This run uses the IHP SG13G2 PDK with a modified .lib file. The gates' delay, capacitance and power values were changed, so the results differ from those of the original IHP SG13G2. The other PDK files (.lef, .gds, wire RC) are unchanged.

File: src/rtl/ahb_bus_arbiter_if.sv
// Two-master AHB arbiter bundle: master-side request/bus signals, muxed slave bus
// and broadcast slave response. The slave modport is the arbiter's view.
interface ahb_bus_arbiter_if #(
    parameter int unsigned BUSA_WIDTH = 24,
    parameter int unsigned BUSD_WIDTH = 8
);
    logic                  m0_hbusreq;
    logic                  m1_hbusreq;
    logic [BUSA_WIDTH-1:0] m0_haddr;
    logic [BUSA_WIDTH-1:0] m1_haddr;
    logic                  m0_hwrite;
    logic                  m1_hwrite;
    logic [2:0]            m0_hburst;
    logic [2:0]            m1_hburst;
    logic [1:0]            m0_htrans;
    logic [1:0]            m1_htrans;
    logic [BUSD_WIDTH-1:0] m0_hwdata;
    logic [BUSD_WIDTH-1:0] m1_hwdata;
    logic                  m0_hgrant;
    logic                  m1_hgrant;

    logic [BUSA_WIDTH-1:0] haddr;
    logic                  hwrite;
    logic [2:0]            hburst;
    logic [1:0]            htrans;
    logic [BUSD_WIDTH-1:0] hwdata;
    logic                  hready;
    logic                  hresp;
    logic [BUSD_WIDTH-1:0] hrdata;

    logic                  m0_hready;
    logic                  m1_hready;
    logic                  m0_hresp;
    logic                  m1_hresp;
    logic [BUSD_WIDTH-1:0] m0_hrdata;
    logic [BUSD_WIDTH-1:0] m1_hrdata;

    modport slave (
        input  m0_hbusreq, m1_hbusreq, m0_haddr, m1_haddr, m0_hwrite, m1_hwrite,
               m0_hburst, m1_hburst, m0_htrans, m1_htrans, m0_hwdata, m1_hwdata,
               hready, hresp, hrdata,
        output m0_hgrant, m1_hgrant, haddr, hwrite, hburst, htrans, hwdata,
               m0_hready, m1_hready, m0_hresp, m1_hresp, m0_hrdata, m1_hrdata
    );

    modport master (
        output m0_hbusreq, m1_hbusreq, m0_haddr, m1_haddr, m0_hwrite, m1_hwrite,
               m0_hburst, m1_hburst, m0_htrans, m1_htrans, m0_hwdata, m1_hwdata,
               hready, hresp, hrdata,
        input  m0_hgrant, m1_hgrant, haddr, hwrite, hburst, htrans, hwdata,
               m0_hready, m1_hready, m0_hresp, m1_hresp, m0_hrdata, m1_hrdata
    );
endinterface

File: src/rtl/ahb_bus_arbiter.sv
// Two-master AHB bus arbiter: burst-aware grant (round-robin or fixed priority),
// address/data-phase ownership tracking and slave bus muxing.
module ahb_bus_arbiter #(
    parameter int unsigned BUSA_WIDTH = 24,
    parameter int unsigned BUSD_WIDTH = 8,
    parameter int unsigned RR         = 1
) (
    input logic               clk,
    input logic               rst_n,
    ahb_bus_arbiter_if.slave  ahb
);
    localparam int unsigned CNT_W = 4;

    localparam logic [1:0] HT_IDLE   = 2'b00;
    localparam logic [1:0] HT_NONSEQ = 2'b10;
    localparam logic [1:0] HT_SEQ    = 2'b11;
    localparam logic [2:0] HB_INCR   = 3'b001;

    logic             r_g;
    logic             r_aown;
    logic             r_down;
    logic [CNT_W-1:0] r_cnt;
    logic             r_ilock;

    logic             w_g_nxt;
    logic             w_aown_nxt;
    logic             w_down_nxt;
    logic [CNT_W-1:0] w_cnt_nxt;
    logic             w_ilock_nxt;

    logic [BUSA_WIDTH-1:0] w_haddr;
    logic [BUSD_WIDTH-1:0] w_hwdata;
    logic [1:0]            w_htrans;
    logic [2:0]            w_hburst;

    // state register
    always_ff @(posedge clk or negedge rst_n) begin
        if (!rst_n) begin
            r_g     <= 1'b0;
            r_aown  <= 1'b0;
            r_down  <= 1'b0;
            r_cnt   <= '0;
            r_ilock <= 1'b0;
        end else begin
            r_g     <= w_g_nxt;
            r_aown  <= w_aown_nxt;
            r_down  <= w_down_nxt;
            r_cnt   <= w_cnt_nxt;
            r_ilock <= w_ilock_nxt;
        end
    end

    // next state: beat accounting, then arbitrate only between bursts
    always_comb begin
        w_g_nxt     = r_g;
        w_aown_nxt  = r_aown;
        w_down_nxt  = r_down;
        w_cnt_nxt   = r_cnt;
        w_ilock_nxt = r_ilock;
        if (ahb.hready) begin
            w_aown_nxt = r_g;
            w_down_nxt = r_aown;
            if (ahb.hresp) begin
                w_cnt_nxt   = '0;
                w_ilock_nxt = 1'b0;
            end else begin
                case (w_htrans)
                    HT_NONSEQ: begin
                        // hburst[2:1] selects 1/4/8/16 beats for both WRAP and INCR
                        case (w_hburst[2:1])
                            2'b00:   w_cnt_nxt = CNT_W'(0);
                            2'b01:   w_cnt_nxt = CNT_W'(3);
                            2'b10:   w_cnt_nxt = CNT_W'(7);
                            default: w_cnt_nxt = CNT_W'(15);
                        endcase
                        w_ilock_nxt = (w_hburst == HB_INCR);
                    end
                    HT_SEQ: begin
                        if (r_cnt != '0) w_cnt_nxt = r_cnt - CNT_W'(1);
                    end
                    HT_IDLE: w_ilock_nxt = 1'b0;
                    default: ;
                endcase
            end
            if ((w_cnt_nxt == '0) && !w_ilock_nxt) begin
                if (RR != 0) begin
                    if (r_g ? ahb.m0_hbusreq : ahb.m1_hbusreq) w_g_nxt = ~r_g;
                end else if (ahb.m0_hbusreq) begin
                    w_g_nxt = 1'b0;
                end else if (ahb.m1_hbusreq) begin
                    w_g_nxt = 1'b1;
                end
            end
        end
    end

    // outputs: grant decode, phase-owner muxes, response broadcast
    always_comb begin
        w_htrans  = r_aown ? ahb.m1_htrans : ahb.m0_htrans;
        w_hburst  = r_aown ? ahb.m1_hburst : ahb.m0_hburst;
        w_haddr   = r_aown ? ahb.m1_haddr  : ahb.m0_haddr;
        w_hwdata  = r_down ? ahb.m1_hwdata : ahb.m0_hwdata;

        ahb.m0_hgrant = ~r_g;
        ahb.m1_hgrant = r_g;
        ahb.haddr     = w_haddr;
        ahb.hwrite    = r_aown ? ahb.m1_hwrite : ahb.m0_hwrite;
        ahb.hburst    = w_hburst;
        ahb.htrans    = w_htrans;
        ahb.hwdata    = w_hwdata;
        ahb.m0_hready = ahb.hready;
        ahb.m1_hready = ahb.hready;
        ahb.m0_hresp  = ahb.hresp;
        ahb.m1_hresp  = ahb.hresp;
        ahb.m0_hrdata = ahb.hrdata;
        ahb.m1_hrdata = ahb.hrdata;
    end
endmodule

File: src/flat_wrapper.sv
// flat-port wrapper written by rule: the top's interface ports become plain ports
module ahb_bus_arbiter_flat 
#(
    parameter int unsigned BUSA_WIDTH = 24,
    parameter int unsigned BUSD_WIDTH = 8,
    parameter int unsigned RR         = 1
)
  (clk, rst_n, ahb_m0_hbusreq, ahb_m1_hbusreq, ahb_m0_haddr, ahb_m1_haddr, ahb_m0_hwrite, ahb_m1_hwrite, ahb_m0_hburst, ahb_m1_hburst, ahb_m0_htrans, ahb_m1_htrans, ahb_m0_hwdata, ahb_m1_hwdata, ahb_hready, ahb_hresp, ahb_hrdata, ahb_m0_hgrant, ahb_m1_hgrant, ahb_haddr, ahb_hwrite, ahb_hburst, ahb_htrans, ahb_hwdata, ahb_m0_hready, ahb_m1_hready, ahb_m0_hresp, ahb_m1_hresp, ahb_m0_hrdata, ahb_m1_hrdata);
  ahb_bus_arbiter_if #(.BUSA_WIDTH(BUSA_WIDTH), .BUSD_WIDTH(BUSD_WIDTH)) ahb_i ();
  input logic clk;
  input logic rst_n;
  input wire logic [$bits(ahb_i.m0_hbusreq)-1:0] ahb_m0_hbusreq;
  input wire logic [$bits(ahb_i.m1_hbusreq)-1:0] ahb_m1_hbusreq;
  input wire logic [$bits(ahb_i.m0_haddr)-1:0] ahb_m0_haddr;
  input wire logic [$bits(ahb_i.m1_haddr)-1:0] ahb_m1_haddr;
  input wire logic [$bits(ahb_i.m0_hwrite)-1:0] ahb_m0_hwrite;
  input wire logic [$bits(ahb_i.m1_hwrite)-1:0] ahb_m1_hwrite;
  input wire logic [$bits(ahb_i.m0_hburst)-1:0] ahb_m0_hburst;
  input wire logic [$bits(ahb_i.m1_hburst)-1:0] ahb_m1_hburst;
  input wire logic [$bits(ahb_i.m0_htrans)-1:0] ahb_m0_htrans;
  input wire logic [$bits(ahb_i.m1_htrans)-1:0] ahb_m1_htrans;
  input wire logic [$bits(ahb_i.m0_hwdata)-1:0] ahb_m0_hwdata;
  input wire logic [$bits(ahb_i.m1_hwdata)-1:0] ahb_m1_hwdata;
  input wire logic [$bits(ahb_i.hready)-1:0] ahb_hready;
  input wire logic [$bits(ahb_i.hresp)-1:0] ahb_hresp;
  input wire logic [$bits(ahb_i.hrdata)-1:0] ahb_hrdata;
  output wire logic [$bits(ahb_i.m0_hgrant)-1:0] ahb_m0_hgrant;
  output wire logic [$bits(ahb_i.m1_hgrant)-1:0] ahb_m1_hgrant;
  output wire logic [$bits(ahb_i.haddr)-1:0] ahb_haddr;
  output wire logic [$bits(ahb_i.hwrite)-1:0] ahb_hwrite;
  output wire logic [$bits(ahb_i.hburst)-1:0] ahb_hburst;
  output wire logic [$bits(ahb_i.htrans)-1:0] ahb_htrans;
  output wire logic [$bits(ahb_i.hwdata)-1:0] ahb_hwdata;
  output wire logic [$bits(ahb_i.m0_hready)-1:0] ahb_m0_hready;
  output wire logic [$bits(ahb_i.m1_hready)-1:0] ahb_m1_hready;
  output wire logic [$bits(ahb_i.m0_hresp)-1:0] ahb_m0_hresp;
  output wire logic [$bits(ahb_i.m1_hresp)-1:0] ahb_m1_hresp;
  output wire logic [$bits(ahb_i.m0_hrdata)-1:0] ahb_m0_hrdata;
  output wire logic [$bits(ahb_i.m1_hrdata)-1:0] ahb_m1_hrdata;
  assign ahb_i.m0_hbusreq = ahb_m0_hbusreq;
  assign ahb_i.m1_hbusreq = ahb_m1_hbusreq;
  assign ahb_i.m0_haddr = ahb_m0_haddr;
  assign ahb_i.m1_haddr = ahb_m1_haddr;
  assign ahb_i.m0_hwrite = ahb_m0_hwrite;
  assign ahb_i.m1_hwrite = ahb_m1_hwrite;
  assign ahb_i.m0_hburst = ahb_m0_hburst;
  assign ahb_i.m1_hburst = ahb_m1_hburst;
  assign ahb_i.m0_htrans = ahb_m0_htrans;
  assign ahb_i.m1_htrans = ahb_m1_htrans;
  assign ahb_i.m0_hwdata = ahb_m0_hwdata;
  assign ahb_i.m1_hwdata = ahb_m1_hwdata;
  assign ahb_i.hready = ahb_hready;
  assign ahb_i.hresp = ahb_hresp;
  assign ahb_i.hrdata = ahb_hrdata;
  assign ahb_m0_hgrant = ahb_i.m0_hgrant;
  assign ahb_m1_hgrant = ahb_i.m1_hgrant;
  assign ahb_haddr = ahb_i.haddr;
  assign ahb_hwrite = ahb_i.hwrite;
  assign ahb_hburst = ahb_i.hburst;
  assign ahb_htrans = ahb_i.htrans;
  assign ahb_hwdata = ahb_i.hwdata;
  assign ahb_m0_hready = ahb_i.m0_hready;
  assign ahb_m1_hready = ahb_i.m1_hready;
  assign ahb_m0_hresp = ahb_i.m0_hresp;
  assign ahb_m1_hresp = ahb_i.m1_hresp;
  assign ahb_m0_hrdata = ahb_i.m0_hrdata;
  assign ahb_m1_hrdata = ahb_i.m1_hrdata;
  ahb_bus_arbiter #(.BUSA_WIDTH(BUSA_WIDTH), .BUSD_WIDTH(BUSD_WIDTH), .RR(RR)) u_core (.clk(clk), .rst_n(rst_n), .ahb(ahb_i));
endmodule
File: config.mk
export PLATFORM = ihp-sg13g2
export DESIGN_NAME = ahb_bus_arbiter_flat
export DESIGN_NICKNAME = d
export VERILOG_FILES = /design/src/rtl/ahb_bus_arbiter_if.sv /design/src/rtl/ahb_bus_arbiter.sv /design/src/flat_wrapper.sv
export SDC_FILE = /design/constraint.sdc
export NUM_CORES = 1
export LEC_CHECK = 0
export BUFFER_PORTS_ARGS = -buffer_cell sg13g2_buf_2
export CAP_MARGIN = 20
export CORE_MARGIN = 25
export CORE_UTILIZATION = 33
export DETAILED_ROUTE_END_ITERATION = 8
export GPL_TIMING_DRIVEN = 0
export LIB_FILES = /design/modified/sg13g2_stdcell_typ_1p20V_25C.lib
export PLACE_DENSITY_LB_ADDON = 0.2
export SYNTH_ARGS = -nofsm -noshare
export SYNTH_HDL_FRONTEND = slang
export SYNTH_SLANG_ARGS = --single-unit
File: constraint.sdc
create_clock -name clk -period 1.1 [get_ports clk]
set_input_delay 0.055 -clock clk [delete_from_list [all_inputs] [get_ports clk]]
set_output_delay 0.055 -clock clk [all_outputs]
set_load 0.005 [all_outputs]
File: ihp-sg13g2_excerpts/config.mk
# From ihp-sg13g2/config.mk (excerpt)
# The design's config.mk overrides what is set with ?=.
export DONT_USE_CELLS += \
sg13g2_lgcp_1 \
sg13g2_sighold \
sg13g2_slgcp_1 \
sg13g2_dfrbp_2
export IO_PLACER_V ?= Metal2
export IO_PLACER_H ?= Metal3
export MIN_ROUTING_LAYER    ?= Metal2
export MAX_ROUTING_LAYER    ?= Metal5
File: ihp-sg13g2_excerpts/tech.lef
# From ihp-sg13g2/lef/sg13g2_tech.lef (excerpt)
LAYER Metal1
  TYPE ROUTING ;
  DIRECTION HORIZONTAL ;
  PITCH 0.42 ;
  WIDTH 0.16 ;
END Metal1
LAYER Metal2
  TYPE ROUTING ;
  DIRECTION VERTICAL ;
  PITCH 0.48 ;
  WIDTH 0.20 ;
END Metal2
LAYER Metal3
  TYPE ROUTING ;
  DIRECTION HORIZONTAL ;
  PITCH 0.42 ;
  WIDTH 0.20 ;
END Metal3
LAYER Metal4
  TYPE ROUTING ;
  DIRECTION VERTICAL ;
  PITCH 0.48 ;
  WIDTH 0.20 ;
END Metal4
LAYER Metal5
  TYPE ROUTING ;
  DIRECTION HORIZONTAL ;
  PITCH 0.42 ;
  WIDTH 0.20 ;
END Metal5
# From ihp-sg13g2/lef/sg13g2_stdcell.lef (excerpt)
SITE CoreSite
  CLASS CORE ;
  SIZE 0.48 BY 3.78 ;
END CoreSite
File: ihp-sg13g2_excerpts/setRC.tcl
# From ihp-sg13g2/setRC.tcl (excerpt)
# kohm/um and pF/um, for estimates until the routed wires are extracted.
set_layer_rc -layer Metal2 -resistance 2.53519E-03 -capacitance 1.69121E-04
set_layer_rc -layer Metal3 -resistance 1.54329E-03 -capacitance 1.82832E-04
set_layer_rc -layer Metal4 -resistance 6.31424E-04 -capacitance 1.66454E-04
set_layer_rc -layer Metal5 -resistance 6.84051E-04 -capacitance 8.57431E-05
set_wire_rc -signal -resistance 2.07259E-03 -capacitance 1.73072E-04
set_wire_rc -clock -resistance 2.48603E-03 -capacitance 1.44812E-04
File: ihp-sg13g2_excerpts/modified/cells.lib
/* modified .lib: these are not the original PDK's values */
/* Excerpt of the modified library that the flow read. It holds, for a selection of cell families,
   the type with the most instances after synthesis. Some cells of the worst setup path after
   synthesis are included. Some of that path's arcs have their delay table, with only the index
   points near the path's slews and loads. Of an arc's conditions, only those that set its delay on
   the path are kept. The other tables are samples, cut to their first index points. Other cells,
   attributes and tables are omitted. */
/* /design/modified/sg13g2_stdcell_typ_1p20V_25C.lib (modified) */
library (sg13g2_stdcell_typ_1p20V_25C) {
  delay_model : table_lookup;
  capacitive_load_unit (1,pf);
  leakage_power_unit : "1pW";
  time_unit : "1ns";
  voltage_unit : "1V";
  nom_voltage : 1.2;
  power_lut_template (POWER_7x7ds1) {
    variable_1 : input_transition_time;
    variable_2 : total_output_net_capacitance;
  }
  lu_table_template (TIMING_DELAY_7x7ds1) {
    variable_1 : input_net_transition;
    variable_2 : total_output_net_capacitance;
  }
  power_lut_template (passive_POWER_7x1ds1) {
    variable_1 : input_transition_time;
  }
  cell (sg13g2_a22oi_1) {
    area : 10.8486;
    cell_leakage_power : 68.0439;
    pin (Y) {
      direction : "output";
      function : "!((A1*A2)+(B1*B2))";
      timing () {
        related_pin : "B1";
        timing_sense : negative_unate;
        timing_type : combinational;
        when : "(A1 * !A2)";
        cell_rise (TIMING_DELAY_7x7ds1) {
          index_1 ("0.0186, 0.0966, 0.174");
          index_2 ("0.001, 0.0234, 0.039");
          values ( \
            "0.0450396, 0.149535, 0.220794", \
            "0.0691989, 0.177929, 0.249409", \
            "0.0856779, 0.205111, 0.277167" \
          );
        }
      }
    }
    pin (A1) {
      direction : "input";
      capacitance : 0.00263807;
      rise_capacitance : 0.00261848;
      fall_capacitance : 0.00265765;
    }
    pin (A2) {
      direction : "input";
      capacitance : 0.00263134;
      rise_capacitance : 0.002675;
      fall_capacitance : 0.00258768;
    }
    pin (B1) {
      direction : "input";
      capacitance : 0.00258219;
      rise_capacitance : 0.00269879;
      fall_capacitance : 0.0024656;
    }
    pin (B2) {
      direction : "input";
      capacitance : 0.00256308;
      rise_capacitance : 0.00261697;
      fall_capacitance : 0.0025092;
    }
  }
  cell (sg13g2_and2_1) {
    area : 9.072;
    cell_leakage_power : 93.5748;
    pin (X) {
      direction : "output";
      function : "(A*B)";
    }
    pin (A) {
      direction : "input";
      capacitance : 0.00274596;
      rise_capacitance : 0.00274792;
      fall_capacitance : 0.002744;
    }
    pin (B) {
      direction : "input";
      capacitance : 0.00273901;
      rise_capacitance : 0.00279666;
      fall_capacitance : 0.00268136;
    }
  }
  cell (sg13g2_and4_1) {
    area : 14.5152;
    pin (X) {
      direction : "output";
      function : "(A*B*C*D)";
      timing () {
        related_pin : "C";
        timing_sense : positive_unate;
        timing_type : combinational;
        cell_rise (TIMING_DELAY_7x7ds1) {
          index_1 ("0.0186, 0.0966");
          index_2 ("0.001, 0.0234");
          values ( \
            "0.105828, 0.170736", \
            "0.127908, 0.193041" \
          );
        }
      }
    }
    pin (A) {
      direction : "input";
      capacitance : 0.00255935;
      rise_capacitance : 0.00254491;
      fall_capacitance : 0.00257379;
    }
    pin (B) {
      direction : "input";
      capacitance : 0.00269545;
      rise_capacitance : 0.00273268;
      fall_capacitance : 0.00265821;
    }
    pin (C) {
      direction : "input";
      capacitance : 0.00269049;
      rise_capacitance : 0.00273777;
      fall_capacitance : 0.0026432;
    }
    pin (D) {
      direction : "input";
      capacitance : 0.00269908;
      rise_capacitance : 0.00275656;
      fall_capacitance : 0.00264159;
    }
  }
  cell (sg13g2_buf_1) {
    area : 7.2576;
    cell_leakage_power : 58.468;
    pin (X) {
      direction : "output";
      function : "A";
      internal_power () {
        related_pin : "A";
        rise_power (POWER_7x7ds1) {
          index_1 ("0.0186, 0.0966");
          index_2 ("0.001, 0.0234");
          values ( \
            "0.00622872, 0.00667562", \
            "0.00593292, 0.00629923" \
          );
        }
      }
    }
    pin (A) {
      direction : "input";
      capacitance : 0.00255763;
      rise_capacitance : 0.00259078;
      fall_capacitance : 0.00252448;
    }
  }
  cell (sg13g2_buf_8) {
    area : 23.5872;
    pin (X) {
      direction : "output";
      function : "A";
      timing () {
        related_pin : "A";
        timing_sense : positive_unate;
        timing_type : combinational;
        cell_rise (TIMING_DELAY_7x7ds1) {
          index_1 ("0.0966, 0.174");
          index_2 ("0.001, 0.1872");
          values ( \
            "0.10773, 0.192849", \
            "0.136017, 0.223394" \
          );
        }
      }
    }
    pin (A) {
      direction : "input";
      capacitance : 0.00967933;
      rise_capacitance : 0.009841;
      fall_capacitance : 0.00951767;
    }
  }
  cell (sg13g2_dfrbpq_1) {
    area : 48.9888;
    cell_leakage_power : 204.206;
    pin (Q) {
      direction : "output";
      function : "IQ";
      timing () {
        related_pin : "CLK";
        timing_sense : non_unate;
        timing_type : rising_edge;
        cell_rise (TIMING_DELAY_7x7ds1) {
          index_1 ("0.0186, 0.0966");
          index_2 ("0.0234, 0.039");
          values ( \
            "0.316825, 0.378767", \
            "0.371374, 0.433482" \
          );
        }
      }
    }
    pin (CLK) {
      direction : "input";
      capacitance : 0.0025758;
      rise_capacitance : 0.0027615;
      fall_capacitance : 0.00235916;
      internal_power () {
        rise_power (passive_POWER_7x1ds1) {
          index_1 ("0.0186, 0.0966");
          values ( \
            "0.0184482, 0.017803" \
          );
        }
      }
    }
    pin (D) {
      direction : "input";
      capacitance : 0.00132025;
      rise_capacitance : 0.00131086;
      fall_capacitance : 0.00132964;
    }
    pin (RESET_B) {
      direction : "input";
      capacitance : 0.00473059;
      rise_capacitance : 0.00473983;
      fall_capacitance : 0.00472289;
    }
    ff (IQ,IQN) {
      clear : "RESET_B'";
      clocked_on : "CLK";
      next_state : "D";
    }
  }
  cell (sg13g2_inv_1) {
    area : 5.4432;
    cell_leakage_power : 41.5821;
    pin (Y) {
      direction : "output";
      function : "!(A)";
      timing () {
        related_pin : "A";
        timing_sense : negative_unate;
        timing_type : combinational;
        cell_rise (TIMING_DELAY_7x7ds1) {
          index_1 ("0.0186, 0.0966");
          index_2 ("0.001, 0.0234, 0.039");
          values ( \
            "0.0226212, 0.0933866, 0.140951", \
            "0.0438167, 0.140117, 0.189576" \
          );
        }
      }
    }
    pin (A) {
      direction : "input";
      capacitance : 0.00275275;
      rise_capacitance : 0.00280243;
      fall_capacitance : 0.00270308;
    }
  }
  cell (sg13g2_mux2_1) {
    area : 18.144;
    cell_leakage_power : 155.194;
    pin (X) {
      direction : "output";
      function : "(!S*A0)+(S*A1)";
      timing () {
        related_pin : "S";
        timing_sense : negative_unate;
        timing_type : combinational;
        when : "(A0 * !A1)";
        cell_fall (TIMING_DELAY_7x7ds1) {
          index_1 ("0.0186, 0.0966");
          index_2 ("0.001, 0.0234");
          values ( \
            "0.137221, 0.202637", \
            "0.170272, 0.235617" \
          );
        }
      }
      internal_power () {
        related_pin : "S";
        rise_power (POWER_7x7ds1) {
          index_1 ("0.0186, 0.0966, 0.174");
          index_2 ("0.001, 0.0234");
          values ( \
            "0.00934907, 0.00974109", \
            "0.00925499, 0.00962713", \
            "0.00922286, 0.00952207" \
          );
        }
      }
    }
    pin (A0) {
      direction : "input";
      capacitance : 0.00233566;
      rise_capacitance : 0.00237133;
      fall_capacitance : 0.00229999;
    }
    pin (A1) {
      direction : "input";
      capacitance : 0.00242307;
      rise_capacitance : 0.0024586;
      fall_capacitance : 0.00238755;
    }
    pin (S) {
      direction : "input";
      capacitance : 0.00424226;
      rise_capacitance : 0.00428114;
      fall_capacitance : 0.00420339;
    }
  }
  cell (sg13g2_nand2_1) {
    area : 7.2576;
    cell_leakage_power : 29.2484;
    pin (Y) {
      direction : "output";
      function : "!(A*B)";
      timing () {
        related_pin : "A";
        timing_sense : negative_unate;
        timing_type : combinational;
        cell_rise (TIMING_DELAY_7x7ds1) {
          index_1 ("0.0186, 0.0966, 0.174");
          index_2 ("0.001, 0.0234, 0.039");
          values ( \
            "0.0193103, 0.0738313, 0.110582", \
            "0.0371498, 0.110086, 0.148147", \
            "0.0460524, 0.138812, 0.181419" \
          );
        }
      }
    }
    pin (A) {
      direction : "input";
      capacitance : 0.00305909;
      rise_capacitance : 0.0031033;
      fall_capacitance : 0.00301487;
    }
    pin (B) {
      direction : "input";
      capacitance : 0.00315681;
      rise_capacitance : 0.00328179;
      fall_capacitance : 0.00303181;
    }
  }
  cell (sg13g2_nor2b_1) {
    area : 9.072;
    cell_leakage_power : 50.8006;
    pin (Y) {
      direction : "output";
      function : "!(A+!B_N)";
      timing () {
        related_pin : "A";
        timing_sense : negative_unate;
        timing_type : combinational;
        cell_rise (TIMING_DELAY_7x7ds1) {
          index_1 ("0.0186, 0.0966");
          index_2 ("0.001, 0.0234");
          values ( \
            "0.046625, 0.221876", \
            "0.0768954, 0.268435" \
          );
        }
      }
    }
    pin (A) {
      direction : "input";
      capacitance : 0.00306965;
      rise_capacitance : 0.00314725;
      fall_capacitance : 0.00299206;
    }
    pin (B_N) {
      direction : "input";
      capacitance : 0.00237923;
      rise_capacitance : 0.00241094;
      fall_capacitance : 0.00234753;
    }
  }
  cell (sg13g2_o21ai_1) {
    area : 9.072;
    cell_leakage_power : 69.652;
    pin (Y) {
      direction : "output";
      function : "!((A1+A2)*B1)";
      timing () {
        related_pin : "B1";
        timing_sense : negative_unate;
        timing_type : combinational;
        when : "(!A1 * A2)";
        cell_fall (TIMING_DELAY_7x7ds1) {
          index_1 ("0.0186, 0.0966, 0.174");
          index_2 ("0.001, 0.0234");
          values ( \
            "0.0296165, 0.121658", \
            "0.0497791, 0.159958", \
            "0.0604858, 0.192698" \
          );
        }
      }
    }
    pin (A1) {
      direction : "input";
      capacitance : 0.00256238;
      rise_capacitance : 0.00263278;
      fall_capacitance : 0.00249198;
    }
    pin (A2) {
      direction : "input";
      capacitance : 0.00253886;
      rise_capacitance : 0.00268093;
      fall_capacitance : 0.00239678;
    }
    pin (B1) {
      direction : "input";
      capacitance : 0.00243932;
      rise_capacitance : 0.00250771;
      fall_capacitance : 0.00237093;
    }
  }
  cell (sg13g2_or2_1) {
    area : 9.072;
    cell_leakage_power : 40.2132;
    pin (X) {
      direction : "output";
      function : "(A+B)";
      timing () {
        related_pin : "A";
        timing_sense : positive_unate;
        timing_type : combinational;
        cell_rise (TIMING_DELAY_7x7ds1) {
          index_1 ("0.0186, 0.0966");
          index_2 ("0.001, 0.0234");
          values ( \
            "0.062567, 0.135799", \
            "0.103819, 0.177631" \
          );
        }
      }
    }
    pin (A) {
      direction : "input";
      capacitance : 0.00286375;
      rise_capacitance : 0.00285279;
      fall_capacitance : 0.0028747;
    }
    pin (B) {
      direction : "input";
      capacitance : 0.00266466;
      rise_capacitance : 0.00272479;
      fall_capacitance : 0.00260451;
    }
  }
  cell (sg13g2_xnor2_1) {
    area : 14.5152;
    cell_leakage_power : 130.494;
    pin (Y) {
      direction : "output";
      function : "!(A^B)";
      timing () {
        related_pin : "B";
        timing_sense : positive_unate;
        timing_type : combinational;
        when : "A";
        cell_fall (TIMING_DELAY_7x7ds1) {
          index_1 ("0.0186, 0.0966");
          index_2 ("0.001, 0.0234, 0.039");
          values ( \
            "0.0791339, 0.179509, 0.249493", \
            "0.114354, 0.217383, 0.287609" \
          );
        }
      }
    }
    pin (A) {
      direction : "input";
      capacitance : 0.00640884;
      rise_capacitance : 0.00644668;
      fall_capacitance : 0.006371;
    }
    pin (B) {
      direction : "input";
      capacitance : 0.00580067;
      rise_capacitance : 0.00582496;
      fall_capacitance : 0.00577639;
    }
  }
}
Results with the modified .lib:
# The excerpt's cells in the synthesized netlist
[synth_cells_by_type]
columns = ["lib_cell", "count", "area_um2"]
rows = [
  ["mux2_1", 41, 743.9],
  ["buf_1", 22, 159.7],
  ["nand2_1", 10, 72.6],
  ["dfrbpq_1", 8, 391.9],
  ["o21ai_1", 8, 72.6],
  ["a22oi_1", 7, 75.9],
  ["inv_1", 6, 32.7],
  ["nor2b_1", 4, 36.3],
  ["and2_1", 3, 27.2],
  ["and4_1", 2, 29.0],
  ["or2_1", 2, 18.1],
  ["buf_8", 1, 23.6],
  ["xnor2_1", 1, 14.5],
  ["other types (10)", 28, 264.9],
  ["total", 143, 1962.9],
]

# Cell delays on the worst setup path before layout
# No wires, ideal clock.
[synth_launch]
path_type = "reg-to-reg"
launch_clk_at_ns = 0.0000
[synth_path_arcs]
columns = ["lib_cell", "pins", "edge_in_out", "input_slew_ns", "fanout", "load_pF", "cell_delay_ns", "t_out_ns"]
rows = [
  ["dfrbpq_1", "CLK -> Q", "rise -> rise", 0.0000, 6, 0.0261, 0.3144, 0.3144],
  ["buf_8", "A -> X", "rise -> rise", 0.1628, 10, 0.0321, 0.1464, 0.4609],
  ["mux2_1", "S -> X", "rise -> fall", 0.0412, 2, 0.0077, 0.1663, 0.6272],
  ["and2_1", "B -> X", "fall -> fall", 0.0475, 1, 0.0025, 0.0612, 0.6884],
  ["a22oi_1", "B1 -> Y", "fall -> rise", 0.0159, 2, 0.0060, 0.0676, 0.7560],
  ["and4_1", "C -> X", "rise -> rise", 0.0710, 1, 0.0025, 0.1250, 0.8810],
  ["o21ai_1", "B1 -> Y", "rise -> fall", 0.0290, 1, 0.0058, 0.0524, 0.9335],
  ["xnor2_1", "B -> Y", "fall -> fall", 0.0503, 1, 0.0013, 0.0949, 1.0284],
]
[synth_path_end]
arrival_ns = 1.0284
required_time_ns = 0.9192
slack_ns = -0.1092

Results with the modified .lib:
==> flow_metrics.tcl <==
set metrics [dict create \
    setup_viol 27 \
    clk_latency_ps 190 \
    clock_path_buffers 2 \
    report.final.slew_viol_count 0 \
    drive_gt1_share_pct 55.5 \
    ys_seq_area_share_pct 20.0 \
    diodes 0 \
    startpoint_type "flip-flop" \
    max_freq_mhz 783 \
    crit_path_cell_trace "buf_8 -> buf_16 -> buf_16 -> buf_16 -> buf_16 -> buf_16 -> mux2_1 -> buf_2" \
    path_buf_inv 7 \
    slowest_stage "dfrbpq_2" \
    avgRoutedWirePerCell_um 30.2 \
    worstHoldPathType "in2reg" \
    total_power_mw 3.53 \
    crit_family "buffers and inverters" \
    cts_root_buf "buf_4" \
    yosysUniqueCellTypes 23 \
    violations "setup timing" \
    drv_fanout 0 \
    die_area_um2 16200 \
    dr.pass1.iters 4 \
    die_x_um 127 \
    synth_cells 143 \
    multi_input_area_um2 1360 \
    p_leak_nw 95.0 \
    grt_pass1_wl_um 12700 \
    cts_buffers 3 \
    start_util_pct 34.0 \
    synth_area_um2 1960 \
    status "finished, violations left" \
    clock_sinks 8 \
    wirelength_um 9090 \
    yosysTopAreaCellShare_pct 37.9 \
    yosys.area.top_type "mux2_1" \
    synth_seq_cells 8 \
    cts_tree "built" \
    drc 0 \
    antenna_found_initial 0 \
    worst-endpoint-required_ps 1040 \
    min_from "ahb_hresp" \
    fin_cells 301 \
    grt_usage_pct 7.62 \
    dp_cells 290 \
    min_to "u_core.r_ilock$_DFFE_PN0P_" \
    hpwl_um 8140 \
    final_area_um2 3720 \
    skew_ps 4.71 \
    worstReg2RegEnd "u_core.ahb.m1_hgrant$_DFFE_PN0P_" \
    rrSetupSlack_ps -150 \
    clk_pin_slew_ps 40 \
    num_vias 1432 \
    synth_commonest_cells "41 x mux2_1, 22 x buf_1, 10 x nand2_1" \
    gp_congestion 0.677 \
    grt_max_degree 9 \
    fill_cells 308 \
    via_per_inst 4.76 \
    whs_ps 95.6 \
    fin_crit_sh_pct 116 \
    worstRegToRegCells 8 \
    crit_arrival_ps 1220 \
    ff_latch_area_um2 396 \
    synth_ff_type "dfrbpq_1" \
    cts_max_level 1 \
    drtIter0Drc 45 \
    syn_avg_cell_area_um2 13.7 \
    path_class "reg2out" \
    synth_most_common_cell "mux2_1" \
    relSlewSlack_pct 91.8 \
    grt_pass1_vias 1645 \
    syn-num-nets 233 \
    fin_nets 392 \
    power_density_nw_per_um2 949 \
    ys_warn_count 1 \
    syn2layout_area_growth_pct 89.6 \
    gr-total-overflow 0 \
    worstPathMaxFanout 8 \
    end_kind "primary output" \
    setup_slack_ps -177 \
    numPortBuffers 141 \
    rows 20 \
    rr_startpoint "u_core.r_aown$_DFFE_PN0P_" \
    cts_hold_buffers 0 \
    placed_cell_area_um2 3290 \
    cp_common_cell "buf_16" \
    hold_depth 2 \
    hold_viol_final 0 \
    pin_count 150 \
    rsz0062_at_grt "true" \
    worst_pin_slew_ps 206 \
    drv_cap 0 \
    core_area_um2 5770 \
    tapCellCount 0 \
    dieHeight_um 127 \
    final_antenna_net_count 0 \
    crit_path_max_incr_delay_ps 290 \
    period_needed_ps 1280 \
    postLayoutCoreUtil_pct 64.5 \
    ir_drop_mv 9.15 \
    synthTopCellsByArea "mux2_1 38%, dfrbpq_1 20%, buf_1 8.1%, a22oi_1 3.9%, nand2_1 3.7%" \
]
layout by cell type, fill, tap and decap left out, types with 2 or more instances in the layout:
cell | synthesis | layout
buf_16 | 0 | 7
nor2_1 | 3 | 2
and2_1 | 3 | 3
dfrbpq_2 | 0 | 2
nand2b_1 | 4 | 4
buf_1 | 22 | 27
buf_2 | 3 | 143
buf_8 | 1 | 2
nor2b_1 | 4 | 4
a21oi_2 | 0 | 2
dfrbpq_1 | 8 | 6
or2_1 | 2 | 2
nand3_1 | 4 | 4
mux2_2 | 0 | 2
nor3_2 | 0 | 2
mux2_1 | 41 | 39
inv_1 | 6 | 5
a22oi_1 | 7 | 7
and4_1 | 2 | 2
o21ai_1 | 8 | 8
nand2_1 | 10 | 10
nand3b_1 | 2 | 2
buf_4 | 0 | 5
a21oi_1 | 7 | 5
power breakdown:
group	switching [mW]	internal [mW]
Combinational	0.744	1.63
Sequential	0.0736	0.903
Clock	0.0610	0.119
area by class of cell:
cell class                 instances  share of cell area, %
clock buffer                       4                   1.37
timing repair buffer             154                   41.9
sequential                         8                   10.6
multi-input combinational        103                   36.6
buffer                            26                   8.58
inverter                           6                  0.926
how the worst max path moves through the flow:
stage / slack (ps) / cells after the start / start / end
2_1_floorplan: -30 / 7 / u_core.r_aown$_DFFE_PN0P_ / u_core.ahb.m1_hgrant$_DFFE_PN0P_
3_3_place_gp: -150 / 6 / u_core.r_cnt[0]$_DFFE_PN0P_ / u_core.ahb.m1_hgrant$_DFFE_PN0P_
3_5_place_dp: -670 / 8 / u_core.r_aown$_DFFE_PN0P_ / ahb_haddr[0]
4_1_cts: -190 / 8 / u_core.r_aown$_DFFE_PN0P_ / ahb_haddr[0]
5_1_grt: -240 / 8 / u_core.r_aown$_DFFE_PN0P_ / ahb_haddr[0]
6_report: -180 / 8 / u_core.r_aown$_DFFE_PN0P_ / ahb_haddr[7]
sequential cells by signal, summed over array words and instances, names as in the netlist:
register and cells:
u_core.ahb.m1_hgrant 1, u_core.r_cnt 4, u_core.r_down 1, u_core.r_aown 1, u_core.r_ilock 1
metrics by stage:
step	setup WS, ps	TNS [ps]
after global routing	-239	-5820
after CTS	-192	-4370
after floorplan	-27.9	-27.9
after detailed placement	-671	-14660
final	-177	-4250
after global placement	-154	-1950
cells by family after synthesis:
group	after synthesis	synth area share [%]
DFF	8	20.0
and+or+nand+nor	38	17.6
xor gates and xnor gates	1	0.739
buffers and inverters	32	12.4
AOI/OAI and AO/OA	23	11.4
muxes	41	37.9
layer usage:
layer / share of wire [%] / wire length (um) / up-vias / track usage [%]
Metal5: 0 / 0 / - / 0
Metal4: 1.1 / 100 / 0 / 0
Metal3: 55 / 4970 / 19 / 15.2
Metal2: 44 / 4020 / 603 / 15.2
Metal1: - / - / 810 / -
repair_timing:
item / CTS / global route
setup buffers: 5 / 2
endpoints found under the hold margin: 0 / 0
endpoints found under the setup margin: 43 / 31
gates resized for setup: 28 / 9
pin swaps: 1 / 3
(Power assumes the default switching activity.)
